### src/rtl/tt_sweep_pkg.sv
// Shared types and constants for the truth-table sweep harness.
// Holds the FSM state encoding, the table-width helper and the default signature.
package tt_sweep_pkg;

   typedef enum logic [1:0] {
      IDLE  = 2'd0,
      SWEEP = 2'd1,
      DRAIN = 2'd2,
      DONE  = 2'd3
   } state_t;

   function automatic int tt_w(input int n);
      return 1 << n;
   endfunction

   localparam int           DEF_N_IN   = 7;
   localparam logic [127:0] DEF_EXP_TT = 128'hfee8eac0fce8e8c0fce8e8c0fca8e880;

endpackage

### src/rtl/tt_sweep_harness_if.sv
// Bundle between the sweep harness and its environment: start request, network
// vector/response pair, and the sweep result (busy, done, tt, match).
interface tt_sweep_harness_if
   import tt_sweep_pkg::*;
#(
   parameter int N_IN = DEF_N_IN
);

   localparam int TT_W = tt_w(N_IN);

   logic            start;
   logic [N_IN-1:0] x_out;
   logic            f_in;
   logic            busy;
   logic            done;
   logic [TT_W-1:0] tt;
   logic            match;

   modport master (
      output start, f_in,
      input  x_out, busy, done, tt, match
   );

   modport slave (
      input  start, f_in,
      output x_out, busy, done, tt, match
   );

endinterface

### src/rtl/tt_capture_delay.sv
// Delay line carrying {valid, idx} alongside the network latency so each response
// lands in the table bit of the vector that produced it. PIPE_LAT=0 is pure wiring.
module tt_capture_delay #(
   parameter int N_IN     = 7,
   parameter int PIPE_LAT = 0
) (
   input  logic            clk,
   input  logic            rst_n,
   input  logic            push_vld,
   input  logic [N_IN-1:0] push_idx,
   output logic            cap_vld,
   output logic [N_IN-1:0] cap_idx
);

   if (PIPE_LAT == 0) begin : g_wire
      logic unused_clk;
      assign unused_clk = clk ^ rst_n;
      assign cap_vld    = push_vld;
      assign cap_idx    = push_idx;
   end else begin : g_pipe
      logic [N_IN:0] line_p [PIPE_LAT];

      // Cleared on reset so an abandoned sweep never writes into the next one.
      always_ff @(posedge clk or negedge rst_n) begin
         if (!rst_n) begin
            for (int i = 0; i < PIPE_LAT; i++) line_p[i] <= '0;
         end else begin
            line_p[0] <= {push_vld, push_idx};
            for (int i = 1; i < PIPE_LAT; i++) line_p[i] <= line_p[i-1];
         end
      end

      assign cap_vld = line_p[PIPE_LAT-1][N_IN];
      assign cap_idx = line_p[PIPE_LAT-1][N_IN-1:0];
   end

endmodule

### src/rtl/tt_sweep_harness.sv
// Drives every input vector onto a Boolean network, captures its response into a
// truth table and compares the table against a fixed signature.
module tt_sweep_harness
   import tt_sweep_pkg::*;
#(
   parameter int                     N_IN     = DEF_N_IN,
   parameter int                     PIPE_LAT = 0,
   parameter logic [tt_w(N_IN)-1:0]  EXP_TT   = DEF_EXP_TT
) (
   input logic                 clk,
   input logic                 rst_n,
   tt_sweep_harness_if.slave   bus
);

   localparam int TT_W  = tt_w(N_IN);
   localparam int CNT_W = N_IN + 1;
   localparam int DRN_W = (PIPE_LAT > 1) ? $clog2(PIPE_LAT) : 1;

   localparam logic [CNT_W-1:0] LAST_IDX = CNT_W'(TT_W - 1);
   localparam logic [DRN_W-1:0] LAST_DRN = DRN_W'(PIPE_LAT - 1);

   state_t            state;
   state_t            state_nxt;
   logic [CNT_W-1:0]  cnt;
   logic [DRN_W-1:0]  drn_cnt;
   logic [TT_W-1:0]   tt_q;
   logic [TT_W-1:0]   tt_nxt;
   logic              match_q;
   logic              cap_vld;
   logic [N_IN-1:0]   cap_idx;
   logic              sweep_last;
   logic              drain_last;
   logic              accept;

   assign sweep_last = (state == SWEEP) && (cnt == LAST_IDX);
   assign drain_last = (state == DRAIN) && (drn_cnt == LAST_DRN);
   assign accept     = (state == IDLE) && bus.start;

   always_ff @(posedge clk or negedge rst_n) begin
      if (!rst_n) state <= IDLE;
      else        state <= state_nxt;
   end

   always_comb begin
      state_nxt = state;
      case (state)
         IDLE:    if (bus.start)  state_nxt = SWEEP;
         SWEEP:   if (sweep_last) state_nxt = (PIPE_LAT > 0) ? DRAIN : DONE;
         DRAIN:   if (drain_last) state_nxt = DONE;
         DONE:    state_nxt = IDLE;
         default: state_nxt = IDLE;
      endcase
   end

   always_comb begin
      bus.busy  = (state == SWEEP) || (state == DRAIN);
      bus.done  = (state == DONE);
      bus.x_out = cnt[N_IN-1:0];
      bus.tt    = tt_q;
      bus.match = match_q;
   end

   // Vector counter holds the last index through DRAIN/DONE and is back at 0 for IDLE.
   always_ff @(posedge clk or negedge rst_n) begin
      if (!rst_n) begin
         cnt     <= '0;
         drn_cnt <= '0;
      end else begin
         case (state)
            SWEEP:   if (!sweep_last) cnt <= cnt + 1'b1;
            DRAIN:   drn_cnt <= drn_cnt + 1'b1;
            DONE: begin
               cnt     <= '0;
               drn_cnt <= '0;
            end
            default: ;
         endcase
      end
   end

   tt_capture_delay #(
      .N_IN     (N_IN),
      .PIPE_LAT (PIPE_LAT)
   ) u_delay (
      .clk      (clk),
      .rst_n    (rst_n),
      .push_vld (state == SWEEP),
      .push_idx (cnt[N_IN-1:0]),
      .cap_vld  (cap_vld),
      .cap_idx  (cap_idx)
   );

   always_comb begin
      tt_nxt = tt_q;
      if (cap_vld) tt_nxt[cap_idx] = bus.f_in;
   end

   // The final capture and the signature compare share the edge that enters DONE.
   always_ff @(posedge clk or negedge rst_n) begin
      if (!rst_n) begin
         tt_q    <= '0;
         match_q <= 1'b0;
      end else if (accept) begin
         tt_q    <= '0;
         match_q <= 1'b0;
      end else begin
         tt_q <= tt_nxt;
         if ((state_nxt == DONE) && (state != DONE)) match_q <= (tt_nxt == EXP_TT);
      end
   end

endmodule

### src/flat_wrapper.sv
// flat-port wrapper written by rule: the top's interface ports become plain ports
module tt_sweep_harness_flat import tt_sweep_pkg::*;
#(
   parameter int                     N_IN     = DEF_N_IN,
   parameter int                     PIPE_LAT = 0,
   parameter logic [tt_w(N_IN)-1:0]  EXP_TT   = DEF_EXP_TT
)
  (clk, rst_n, bus_start, bus_f_in, bus_x_out, bus_busy, bus_done, bus_tt, bus_match);
  tt_sweep_harness_if #(.N_IN(N_IN)) bus_i ();
  input logic clk;
  input logic rst_n;
  input wire logic [$bits(bus_i.start)-1:0] bus_start;
  input wire logic [$bits(bus_i.f_in)-1:0] bus_f_in;
  output wire logic [$bits(bus_i.x_out)-1:0] bus_x_out;
  output wire logic [$bits(bus_i.busy)-1:0] bus_busy;
  output wire logic [$bits(bus_i.done)-1:0] bus_done;
  output wire logic [$bits(bus_i.tt)-1:0] bus_tt;
  output wire logic [$bits(bus_i.match)-1:0] bus_match;
  assign bus_i.start = bus_start;
  assign bus_i.f_in = bus_f_in;
  assign bus_x_out = bus_i.x_out;
  assign bus_busy = bus_i.busy;
  assign bus_done = bus_i.done;
  assign bus_tt = bus_i.tt;
  assign bus_match = bus_i.match;
  tt_sweep_harness #(.N_IN(N_IN), .PIPE_LAT(PIPE_LAT), .EXP_TT(EXP_TT)) u_core (.clk(clk), .rst_n(rst_n), .bus(bus_i));
endmodule
### config.mk
export PLATFORM = ihp-sg13g2
export DESIGN_NAME = tt_sweep_harness_flat
export DESIGN_NICKNAME = d
export VERILOG_FILES = /design/src/rtl/tt_sweep_pkg.sv /design/src/rtl/tt_sweep_harness_if.sv /design/src/rtl/tt_capture_delay.sv /design/src/rtl/tt_sweep_harness.sv /design/src/flat_wrapper.sv
export SDC_FILE = /design/constraint.sdc
export NUM_CORES = 1
export LEC_CHECK = 0
export BUFFER_PORTS_ARGS = -buffer_cell sg13g2_buf_2
export CORE_ASPECT_RATIO = 0.5
export CORE_MARGIN = 20
export CORE_UTILIZATION = 35
export CTS_BUF_LIST = sg13g2_buf_8
export CTS_CLUSTER_SIZE = 8
export DETAILED_ROUTE_END_ITERATION = 8
export REMOVE_ABC_BUFFERS = 1
export SLEW_MARGIN = 30
export SYNTH_ARGS = -nofsm -noshare
export SYNTH_HDL_FRONTEND = slang
export SYNTH_SLANG_ARGS = --single-unit
export TNS_END_PERCENT = 1
### constraint.sdc
create_clock -name clk -period 2.9 [get_ports clk]
set_input_delay 0.29 -clock clk [delete_from_list [all_inputs] [get_ports clk]]
set_output_delay 0.29 -clock clk [all_outputs]
set_load 0.005 [all_outputs]
==> impl_metrics.json, run 1 <==
{
  "cts_tree": "done",
  "power.leakage_nw": 1780,
  "arrival_ps": 2680,
  "vias": 11100,
  "cts_max_level": 5,
  "finalCriticalPeriod_ps": 2480,
  "hold_violations": 0,
  "end_kind": "register",
  "fmax_mhz": 403,
  "die_w_um": 349,
  "r2r_setup_slack_ps": 420,
  "clock_power_share_pct": 20.4,
  "drv_slew": 0,
  "cts.reportedPaths.clkPinSlew_ps": 20,
  "clock_path_buffers": 3,
  "start_kind": "register",
  "initial_utilization_pct": 35.9,
  "ys_types": 34,
  "nets": 1435,
  "syn_to_final_growth_pct": 16.1,
  "wirelength_metal2_um": 25300,
  "violations": "fanout limit",
  "slew_headroom_pct": 78.9,
  "dr.pass1.iters": 5,
  "avgSynthCellArea_um2": 14.1,
  "routedWlPerCell_um": 40.2,
  "postCtsHoldBufs": 0,
  "detail-route-antenna-nets": 0,
  "wl_metal4_um": 5440,
  "cts.repair.resized": 0,
  "hpwl_um": 46400,
  "synth_simple_gate_area_share_pct": 26.2,
  "cp_data_required_time_ps": 3090,
  "routed.top_layer": "Metal5",
  "cts_sinks": 140,
  "yosysWarnings": 1,
  "reg2reg_depth": 12,
  "combPwrFrac_pct": 36.4,
  "ys_seq_elements": 140,
  "metal3_length_um": 25800,
  "coreArea_um2": 46700,
  "power_frac_seq_pct": 43.2,
  "crit_end": "u_core.bus.match$_DFFE_PN0P_",
  "setup_viol": 0,
  "synth_xor_area_share_pct": 0.607,
  "grt_first_pass_wirelength_um": 84000,
  "synth_cells": 1185,
  "gp_congestion": 0.641,
  "fin_util_pct": 41.6,
  "internal_power_mw": 5.88,
  "routed_wl_um": 57900,
  "drc": 0,
  "grt-ovfl-total": 0,
  "antenna_found_initial": 0,
  "switchingPower_mw": 3.40,
  "portBuffers": 141,
  "cp_max_fo": 8,
  "grt_setup_unrepaired": "no",
  "r2r-end": "u_core.bus.match$_DFFE_PN0P_",
  "worst_pin_slew_ps": 530,
  "routed_via_density": 7.69,
  "maxCapViolations": 0,
  "dr.first_iter.drc_count": 1382,
  "switching_share_pct": 36.6,
  "io_pins": 142,
  "period_share_pct": 85.7,
  "final_common_cell": "buf_1",
  "yosysSeqAreaShare_pct": 41.0,
  "grtUsageTotal_pct": 10.7,
  "hold_class": "primary input to asynchronous set/reset pin",
  "synth_flop_cell": "dfrbpq_1",
  "muxShareOfSynthArea_pct": 2.60,
  "critPathLaunch": "u_core.state[0]$_DFF_PN0_",
  "drive_gt1_share_pct": 14.4,
  "fp.dieArea_um2": 68000,
  "mostFrequentLayoutCells": "197 x buf_1, 168 x o21ai_1, 147 x buf_2",
  "synth_comb_area_leader": "simple AND/OR/NAND/NOR gates",
  "status": "finished with violations",
  "nWellTaps": 0,
  "grt_max_degree": 17,
  "cts_root_buf": "buf_8",
  "rr_startpoint": "u_core.state[0]$_DFF_PN0_",
  "first_global_vias": 10500,
  "ir_worst_vdd_uv": 18000,
  "synth_compound_area_share_pct": 21.0,
  "power_density_nw_per_um2": 478,
  "hold_ws_ps": 282,
  "cts_setup_buffers": 0,
  "rows": 40,
  "fin_skew_ps": 8.81,
  "numCtsBuffers": 49,
  "num_antenna_cells": 0,
  "netlist_area_um2": 16700,
  "worstSetupPathType": "register to register",
  "fanout_violations": 1,
  "insertion_delay_ps": 310,
  "die_y_um": 195
}
## routing by layer
layer,vias to the layer above,track usage (%)
Metal5,-,0.409
Metal4,125,0.639
Metal3,906,17.9
Metal2,5164,24.7
Metal1,4886,-
## Yosys cell counts, types with 3 or more instances
| cell type | count | area (um2) |
|---|---|---|
| a221oi_1 | 7 | 102 |
| dfrbpq_1 | 140 | 6860 |
| nor3_1 | 36 | 327 |
| nor4_1 | 23 | 250 |
| buf_1 | 90 | 653 |
| or3_1 | 3 | 38.1 |
| nand2_1 | 54 | 392 |
| and2_1 | 14 | 127 |
| nand3_1 | 136 | 1230 |
| nor2_2 | 5 | 54.4 |
| or2_1 | 12 | 109 |
| nand4_1 | 34 | 370 |
| nor2_1 | 67 | 486 |
| buf_4 | 14 | 203 |
| buf_2 | 43 | 390 |
| or4_1 | 19 | 276 |
| nor2b_1 | 13 | 118 |
| and4_1 | 13 | 189 |
| and3_1 | 5 | 63.5 |
| mux2_1 | 24 | 435 |
| xnor2_1 | 5 | 72.6 |
| inv_1 | 29 | 158 |
| nand2b_1 | 23 | 209 |
| o21ai_1 | 168 | 1520 |
| a22oi_1 | 39 | 423 |
| a21oi_1 | 144 | 1310 |
| a21o_1 | 12 | 152 |
## flip-flops by register name (all words and copies together), names as in the netlist
register and flops:
u_core.bus.tt 128, u_core.drn_cnt 1, u_core.bus.match 1, u_core.state 2, u_core.cnt 8
## logic make-up (layout without fill, tap and decap cells)
kind of cell	Yosys count	count (layout)
buffers and inverters	178	434
AOI/OAI and AO/OA	370	370
xor gates and xnor gates	7	7
DFF	140	140
muxes	24	24
and+or+nand+nor	466	466
## power groups by stage
| stage | Clock (mW) | Sequential [mW] | Combinational (mW) |
|---|---|---|---|
| 3_5_place_dp | 0 | 4.03 | 3.27 |
| 6_report | 1.89 | 4.02 | 3.38 |
| 2_1_floorplan | 0 | 3.90 | 1.51 |
| 3_3_place_gp | 0 | 4.02 | 3.26 |
| 5_1_grt | 1.99 | 4.08 | 3.59 |
| 4_1_cts | 1.89 | 4.01 | 3.28 |
## cell type report
cell class                      count  area (um2)
Fill cell                        2974       27200
Multi-Input combinational cell    867        8430
Sequential cell                   140        6860
Timing Repair Buffer              344        2760
Clock buffer                       49        1160
Inverter                           29         158
Clock inverter                     12        65.3
## worst min path at each step
| stage | startpoint | end | slack (ps) | cells after the start |
|---|---|---|---|---|
| after global routing | rst_n | u_core.bus.tt[19]$_DFF_PN0_ | 270 | 1 |
| after floorplan | u_core.bus.match$_DFFE_PN0P_ | u_core.bus.match$_DFFE_PN0P_ | 270 | 2 |
| after global placement | u_core.drn_cnt$_DFFE_PN0P_ | u_core.drn_cnt$_DFFE_PN0P_ | 280 | 1 |
| after CTS | bus_start | u_core.state[0]$_DFF_PN0_ | 260 | 4 |
| final | rst_n | u_core.bus.tt[19]$_DFF_PN0_ | 280 | 1 |
| after detailed placement | u_core.drn_cnt$_DFFE_PN0P_ | u_core.drn_cnt$_DFFE_PN0P_ | 290 | 1 |
## critical path: stages (launching register included)
cell      delay, ps
dfrbpq_1        190
buf_1           160
nand3b_1        300
buf_1           190
buf_1           160
nand2b_1        360
buf_1           230
a22oi_1         120
nand4_1         140
a22oi_1         120
nand4_1         120
or4_1           220
nand2_1          40
## metrics by stage
step | area [um2] | setup slack [ps] | power [mW] | TNS [ps] | std cells
2_1_floorplan | 15400 | -1590 | 5.41 | -158980 | 1036
6_report | 19400 | 416 | 9.29 | 0 | 1441
5_1_grt | 19400 | 293 | 9.65 | 0 | 1441
3_5_place_dp | 18200 | 525 | 7.30 | 0 | 1380
3_3_place_gp | 18200 | 496 | 7.28 | 0 | 1380
4_1_cts | 19400 | 510 | 9.19 | 0 | 1441
Note: power is estimated with default switching activity, not from simulation.
==> run 2, diff against run 1 <==
--- a/config.mk
+++ b/config.mk
@@ -7,7 +7,7 @@
 export LEC_CHECK = 0
 export BUFFER_PORTS_ARGS = -buffer_cell sg13g2_buf_2
 export CORE_ASPECT_RATIO = 0.5
-export CORE_MARGIN = 20
+export CORE_MARGIN = 22
 export CORE_UTILIZATION = 35
 export CTS_BUF_LIST = sg13g2_buf_8
 export CTS_CLUSTER_SIZE = 8
==> run 2 against run 1 <==
Effect of this change:
- the run still ends with fanout limit unresolved
- cell count shrank 0.35%
- setup slack better by 7.1 ps
- combinational power fell by 1%
- largest cell class unchanged
==> impl_metrics.json, run 2 (synthesis gave the netlist of run 1 again) <==
{
  "ir_worst_vdd_uv": 9180,
  "arrival_ps": 2670,
  "coreArea_um2": 46700,
  "postCtsHoldBufs": 0,
  "start_kind": "register",
  "setup_ws_ps": 423,
  "setup_viol": 0,
  "ff_latch_area_um2": 6860,
  "slew_headroom_pct": 77.6,
  "maxCapViolations": 0,
  "insertion_delay_ps": 310,
  "gp_congestion": 0.560,
  "switchingPower_mw": 3.37,
  "final_cell_area_um2": 19400,
  "fillers": 2981,
  "finalCriticalPeriod_ps": 2480,
  "drv_slew": 0,
  "end_kind": "register",
  "cts.repair.resized": 0,
  "detail-route-antenna-nets": 0,
  "fin_tns_setup_ps": 0,
  "violations": "fanout limit",
  "cts_tree": "done",
  "routed_via_density": 7.69,
  "period_share_pct": 85.4,
  "routedWlPerCell_um": 39.6,
  "drc": 0,
  "rows": 40,
  "syn_to_final_growth_pct": 15.9,
  "antenna_found_initial": 0,
  "die_y_um": 199,
  "final_cells": 1436,
  "cts_root_buf": "buf_8",
  "cp_max_fo": 8,
  "mostFrequentLayoutCells": "192 x buf_1, 168 x o21ai_1, 147 x buf_2",
  "vias": 11000,
  "cts_setup_buffers": 0,
  "cts.reportedPaths.clkPinSlew_ps": 30,
  "fmax_mhz": 404,
  "dr.first_iter.drc_count": 1307,
  "postPlaceCellArea_um2": 18200,
  "power_frac_seq_pct": 43.2,
  "reg2reg_depth": 12,
  "fin_skew_ps": 7.69,
  "dp.cells": 1375,
  "hold_violations": 0,
  "multiInputGateArea_um2": 8430,
  "cts_max_level": 5,
  "final_common_cell": "buf_1",
  "portBuffers": 141,
  "grt_setup_unrepaired": "no",
  "grt_max_degree": 17,
  "drive_gt1_share_pct": 14.5,
  "fin_util_pct": 41.5,
  "r2r_setup_slack_ps": 420,
  "routed_wl_um": 56900,
  "power.leakage_nw": 1790,
  "nets": 1430,
  "power_density_nw_per_um2": 477,
  "die_w_um": 353,
  "cp_data_required_time_ps": 3100,
  "clock_path_buffers": 3,
  "rr_startpoint": "u_core.cnt[0]$_DFFE_PN0P_",
  "clock_power_share_pct": 20.7,
  "post-place-ws_ps": 510,
  "worstSetupPathType": "register to register",
  "internal_power_mw": 5.88,
  "initial_utilization_pct": 35.8,
  "grtUsageTotal_pct": 10.3,
  "num_antenna_cells": 0,
  "dr.pass1.iters": 5,
  "switching_share_pct": 36.4,
  "status": "finished with violations",
  "largest_reg_flops": 128,
  "first_global_vias": 10400,
  "r2r-end": "u_core.bus.match$_DFFE_PN0P_",
  "hold_class": "primary input to asynchronous set/reset pin",
  "nWellTaps": 0,
  "fp.dieArea_um2": 70200,
  "fanout_violations": 1,
  "grt_first_pass_wirelength_um": 82500,
  "worst_pin_slew_ps": 561,
  "numCtsBuffers": 49,
  "grt-ovfl-total": 0,
  "combPwrFrac_pct": 36.1,
  "io_pins": 142,
  "cts_sinks": 140,
  "hpwl_um": 44900
}
-- run 2: final cells by class --
class | count | share of cell area [%]
Multi-Input combinational cell | 867 | 43.5
Sequential cell | 140 | 35.4
Timing Repair Buffer | 339 | 14.1
Clock buffer | 49 | 5.96
Inverter | 29 | 0.814
Clock inverter | 12 | 0.337
-- run 2: worst max-delay path by stage --
stage,startpoint,end,slack [ps],depth (start not counted)
2_1_floorplan,bus_start,u_core.bus.match$_DFFE_PN0P_,-1590,7
3_3_place_gp,u_core.cnt[0]$_DFFE_PN0P_,u_core.bus.match$_DFFE_PN0P_,540,12
3_5_place_dp,u_core.state[0]$_DFF_PN0_,u_core.bus.match$_DFFE_PN0P_,510,11
4_1_cts,u_core.state[0]$_DFF_PN0_,u_core.bus.match$_DFFE_PN0P_,480,11
5_1_grt,u_core.state[0]$_DFF_PN0_,u_core.bus.match$_DFFE_PN0P_,380,11
6_report,u_core.cnt[0]$_DFFE_PN0P_,u_core.bus.match$_DFFE_PN0P_,420,12
-- run 2: per-layer routing --
layer / wire length [um] / global-route usage [%] / up-vias
Metal1: - / - / 4890
Metal2: 25700 / 24.2 / 5190
Metal3: 25200 / 16.9 / 863
Metal4: 4920 / 0.585 / 93
Metal5: 1090 / 0.255 / -
-- run 2: through the flow --
| step | power [mW] | hold slack [ps] |
|---|---|---|
| global route | 9.62 | 237 |
| floorplan | 5.41 | 268 |
| detailed placement | 7.24 | 288 |
| global placement | 7.21 | 285 |
| CTS | 9.15 | 237 |
| finish | 9.26 | 258 |
-- run 2: worst max-delay path: stages (launching register included) --
cell and delay [ps]:
dfrbpq_1 250, buf_1 180, nor2b_1 120, buf_1 190, nand2b_1 130, buf_1 280, buf_1 280, nor3_1 90
or4_1 180, a221oi_1 230, nand4_1 160, or4_1 230, nand2_1 40
-- run 2: power by group through the flow --
stage / Clock, mW / Sequential [mW] / Combinational, mW
final: 1.92 / 4.00 / 3.34
after CTS: 1.91 / 4.00 / 3.24
after global routing: 2.00 / 4.06 / 3.56
after floorplan: 0 / 3.90 / 1.51
after global placement: 0 / 4.00 / 3.20
after detailed placement: 0 / 4.02 / 3.22
==> run 3, diff against run 2 <==
--- a/config.mk
+++ b/config.mk
@@ -8,10 +8,11 @@
 export BUFFER_PORTS_ARGS = -buffer_cell sg13g2_buf_2
 export CORE_ASPECT_RATIO = 0.5
 export CORE_MARGIN = 22
-export CORE_UTILIZATION = 35
+export CORE_UTILIZATION = 45
 export CTS_BUF_LIST = sg13g2_buf_8
 export CTS_CLUSTER_SIZE = 8
 export DETAILED_ROUTE_END_ITERATION = 8
+export PLACE_DENSITY = 0.66
 export REMOVE_ABC_BUFFERS = 1
 export SLEW_MARGIN = 30
 export SYNTH_ARGS = -nofsm -noshare
==> run 3 against run 2 <==
Effect of this change:
- the flow still finishes with violations (fanout limit)
- design area decreased by 0.12%
- via count shrank 0.28%
- global-route usage up 2.5 points
- largest cell class unchanged
==> impl_metrics.json, run 3 (synthesis gave the netlist of run 1 again) <==
{
  "rows": 35,
  "cp_max_fo": 8,
  "grt_first_pass_wirelength_um": 83300,
  "start_kind": "register",
  "nWellTaps": 0,
  "cts_tree": "done",
  "routed_via_density": 7.69,
  "grtUsageTotal_pct": 12.8,
  "arrival_ps": 2630,
  "io_pins": 142,
  "power_density_nw_per_um2": 481,
  "cts_max_level": 5,
  "detail-route-antenna-nets": 0,
  "fmax_mhz": 410,
  "routed_wl_um": 57600,
  "die_w_um": 317,
  "mostFrequentLayoutCells": "185 x buf_1, 168 x o21ai_1, 150 x buf_2",
  "post-place-ws_ps": 589,
  "status": "finished with violations",
  "cts_setup_buffers": 0,
  "postPlaceCellArea_um2": 18100,
  "final_common_cell": "buf_1",
  "slew_headroom_pct": 76.1,
  "portBuffers": 141,
  "ir_worst_vdd_uv": 8960,
  "worst_pin_slew_ps": 599,
  "fp.dieArea_um2": 57100,
  "clock_path_buffers": 3,
  "dr.pass1.iters": 5,
  "die_y_um": 180,
  "nets": 1426,
  "postCtsHoldBufs": 0,
  "cp_data_required_time_ps": 3090,
  "finalCriticalPeriod_ps": 2440,
  "grt-ovfl-total": 0,
  "hold_class": "primary input to asynchronous set/reset pin",
  "drive_gt1_share_pct": 14.7,
  "cts.repair.resized": 0,
  "maxCapViolations": 0,
  "routedWlPerCell_um": 40.2,
  "end_kind": "register",
  "setup_ws_ps": 461,
  "insertion_delay_ps": 310,
  "hold_violations": 0,
  "fanout_violations": 1,
  "power.leakage_nw": 1130,
  "drv_slew": 0,
  "setup_viol": 0,
  "grt_max_degree": 17,
  "largest_reg_flops": 128,
  "worstSetupPathType": "register to register",
  "dr.first_iter.drc_count": 1178,
  "cts_sinks": 140,
  "initial_utilization_pct": 46.4,
  "syn_to_final_growth_pct": 15.7,
  "first_global_vias": 10400,
  "grt_setup_unrepaired": "no",
  "drc": 0,
  "coreArea_um2": 36100,
  "hpwl_um": 45400,
  "fin_skew_ps": 9.85,
  "vias": 11000,
  "num_antenna_cells": 0,
  "gp_congestion": 0.601,
  "violations": "fanout limit",
  "period_share_pct": 84.1,
  "final_cell_area_um2": 19400,
  "cts_root_buf": "buf_8",
  "cts.reportedPaths.clkPinSlew_ps": 30,
  "antenna_found_initial": 0,
  "fillers": 2107,
  "numCtsBuffers": 49,
  "fin_util_pct": 53.7
}
-- run 3: routing by layer --
metal / part of all wire, % / global-route usage (%) / routed length [um] / vias to the layer above
Metal1: - / - / - / 4867
Metal2: 43 / 28.3 / 24800 / 5136
Metal3: 46 / 22.0 / 26300 / 877
Metal4: 8.3 / 0.570 / 4760 / 125
Metal5: 2.8 / 0.807 / 1630 / -
-- run 3: worst paths after layout --
check                                           startpoint                            to  slack (ps)  depth (start not counted)
worst max-delay path             u_core.cnt[3]$_DFFE_PN0P_  u_core.bus.match$_DFFE_PN0P_         460                         11
worst min-delay path                                 rst_n   u_core.bus.tt[53]$_DFF_PN0_         240                          1
worst max register to register   u_core.cnt[3]$_DFFE_PN0P_  u_core.bus.match$_DFFE_PN0P_         460                         11
worst min register to register  u_core.drn_cnt$_DFFE_PN0P_    u_core.drn_cnt$_DFFE_PN0P_         290                          1
max in group asynchronous                            rst_n   u_core.bus.tt[26]$_DFF_PN0_        1840                          5
min in group clk                                 bus_start     u_core.state[0]$_DFF_PN0_         290                          4
-- run 3: area by class of cell --
class	count	area (um2)	share of cell area, %
Multi-Input combinational cell	867	8430	43.5
Sequential cell	140	6860	35.4
Timing Repair Buffer	335	2700	14.0
Clock buffer	49	1160	5.97
Inverter	29	158	0.815
Clock inverter	12	65.3	0.337
-- run 3: worst max-delay path: stages, from the launching register on --
cell,delay [ps]
dfrbpq_1,300
buf_1,220
nand2_1,210
buf_1,260
nor2_1,280
buf_1,270
nand2_1,100
o21ai_1,110
and4_1,170
nand4_1,140
or4_1,230
nand2_1,40
-- run 3: per-stage QoR --
| stage | std cells | hold WS (ps) | setup TNS (ps) | total power [mW] |
|---|---|---|---|---|
| floorplan | 1036 | 268 | -158980 | 5.41 |
| global route | 1432 | 217 | 0 | 9.65 |
| CTS | 1432 | 222 | 0 | 9.18 |
| global placement | 1371 | 289 | 0 | 7.23 |
| detailed placement | 1371 | 293 | 0 | 7.25 |
| finish | 1432 | 243 | 0 | 9.31 |
-- run 3: where the power goes --
part | internal (mW) | switching (mW)
clock | 1.25 | 0.689
combinational | 1.15 | 2.22
sequential | 3.48 | 0.515
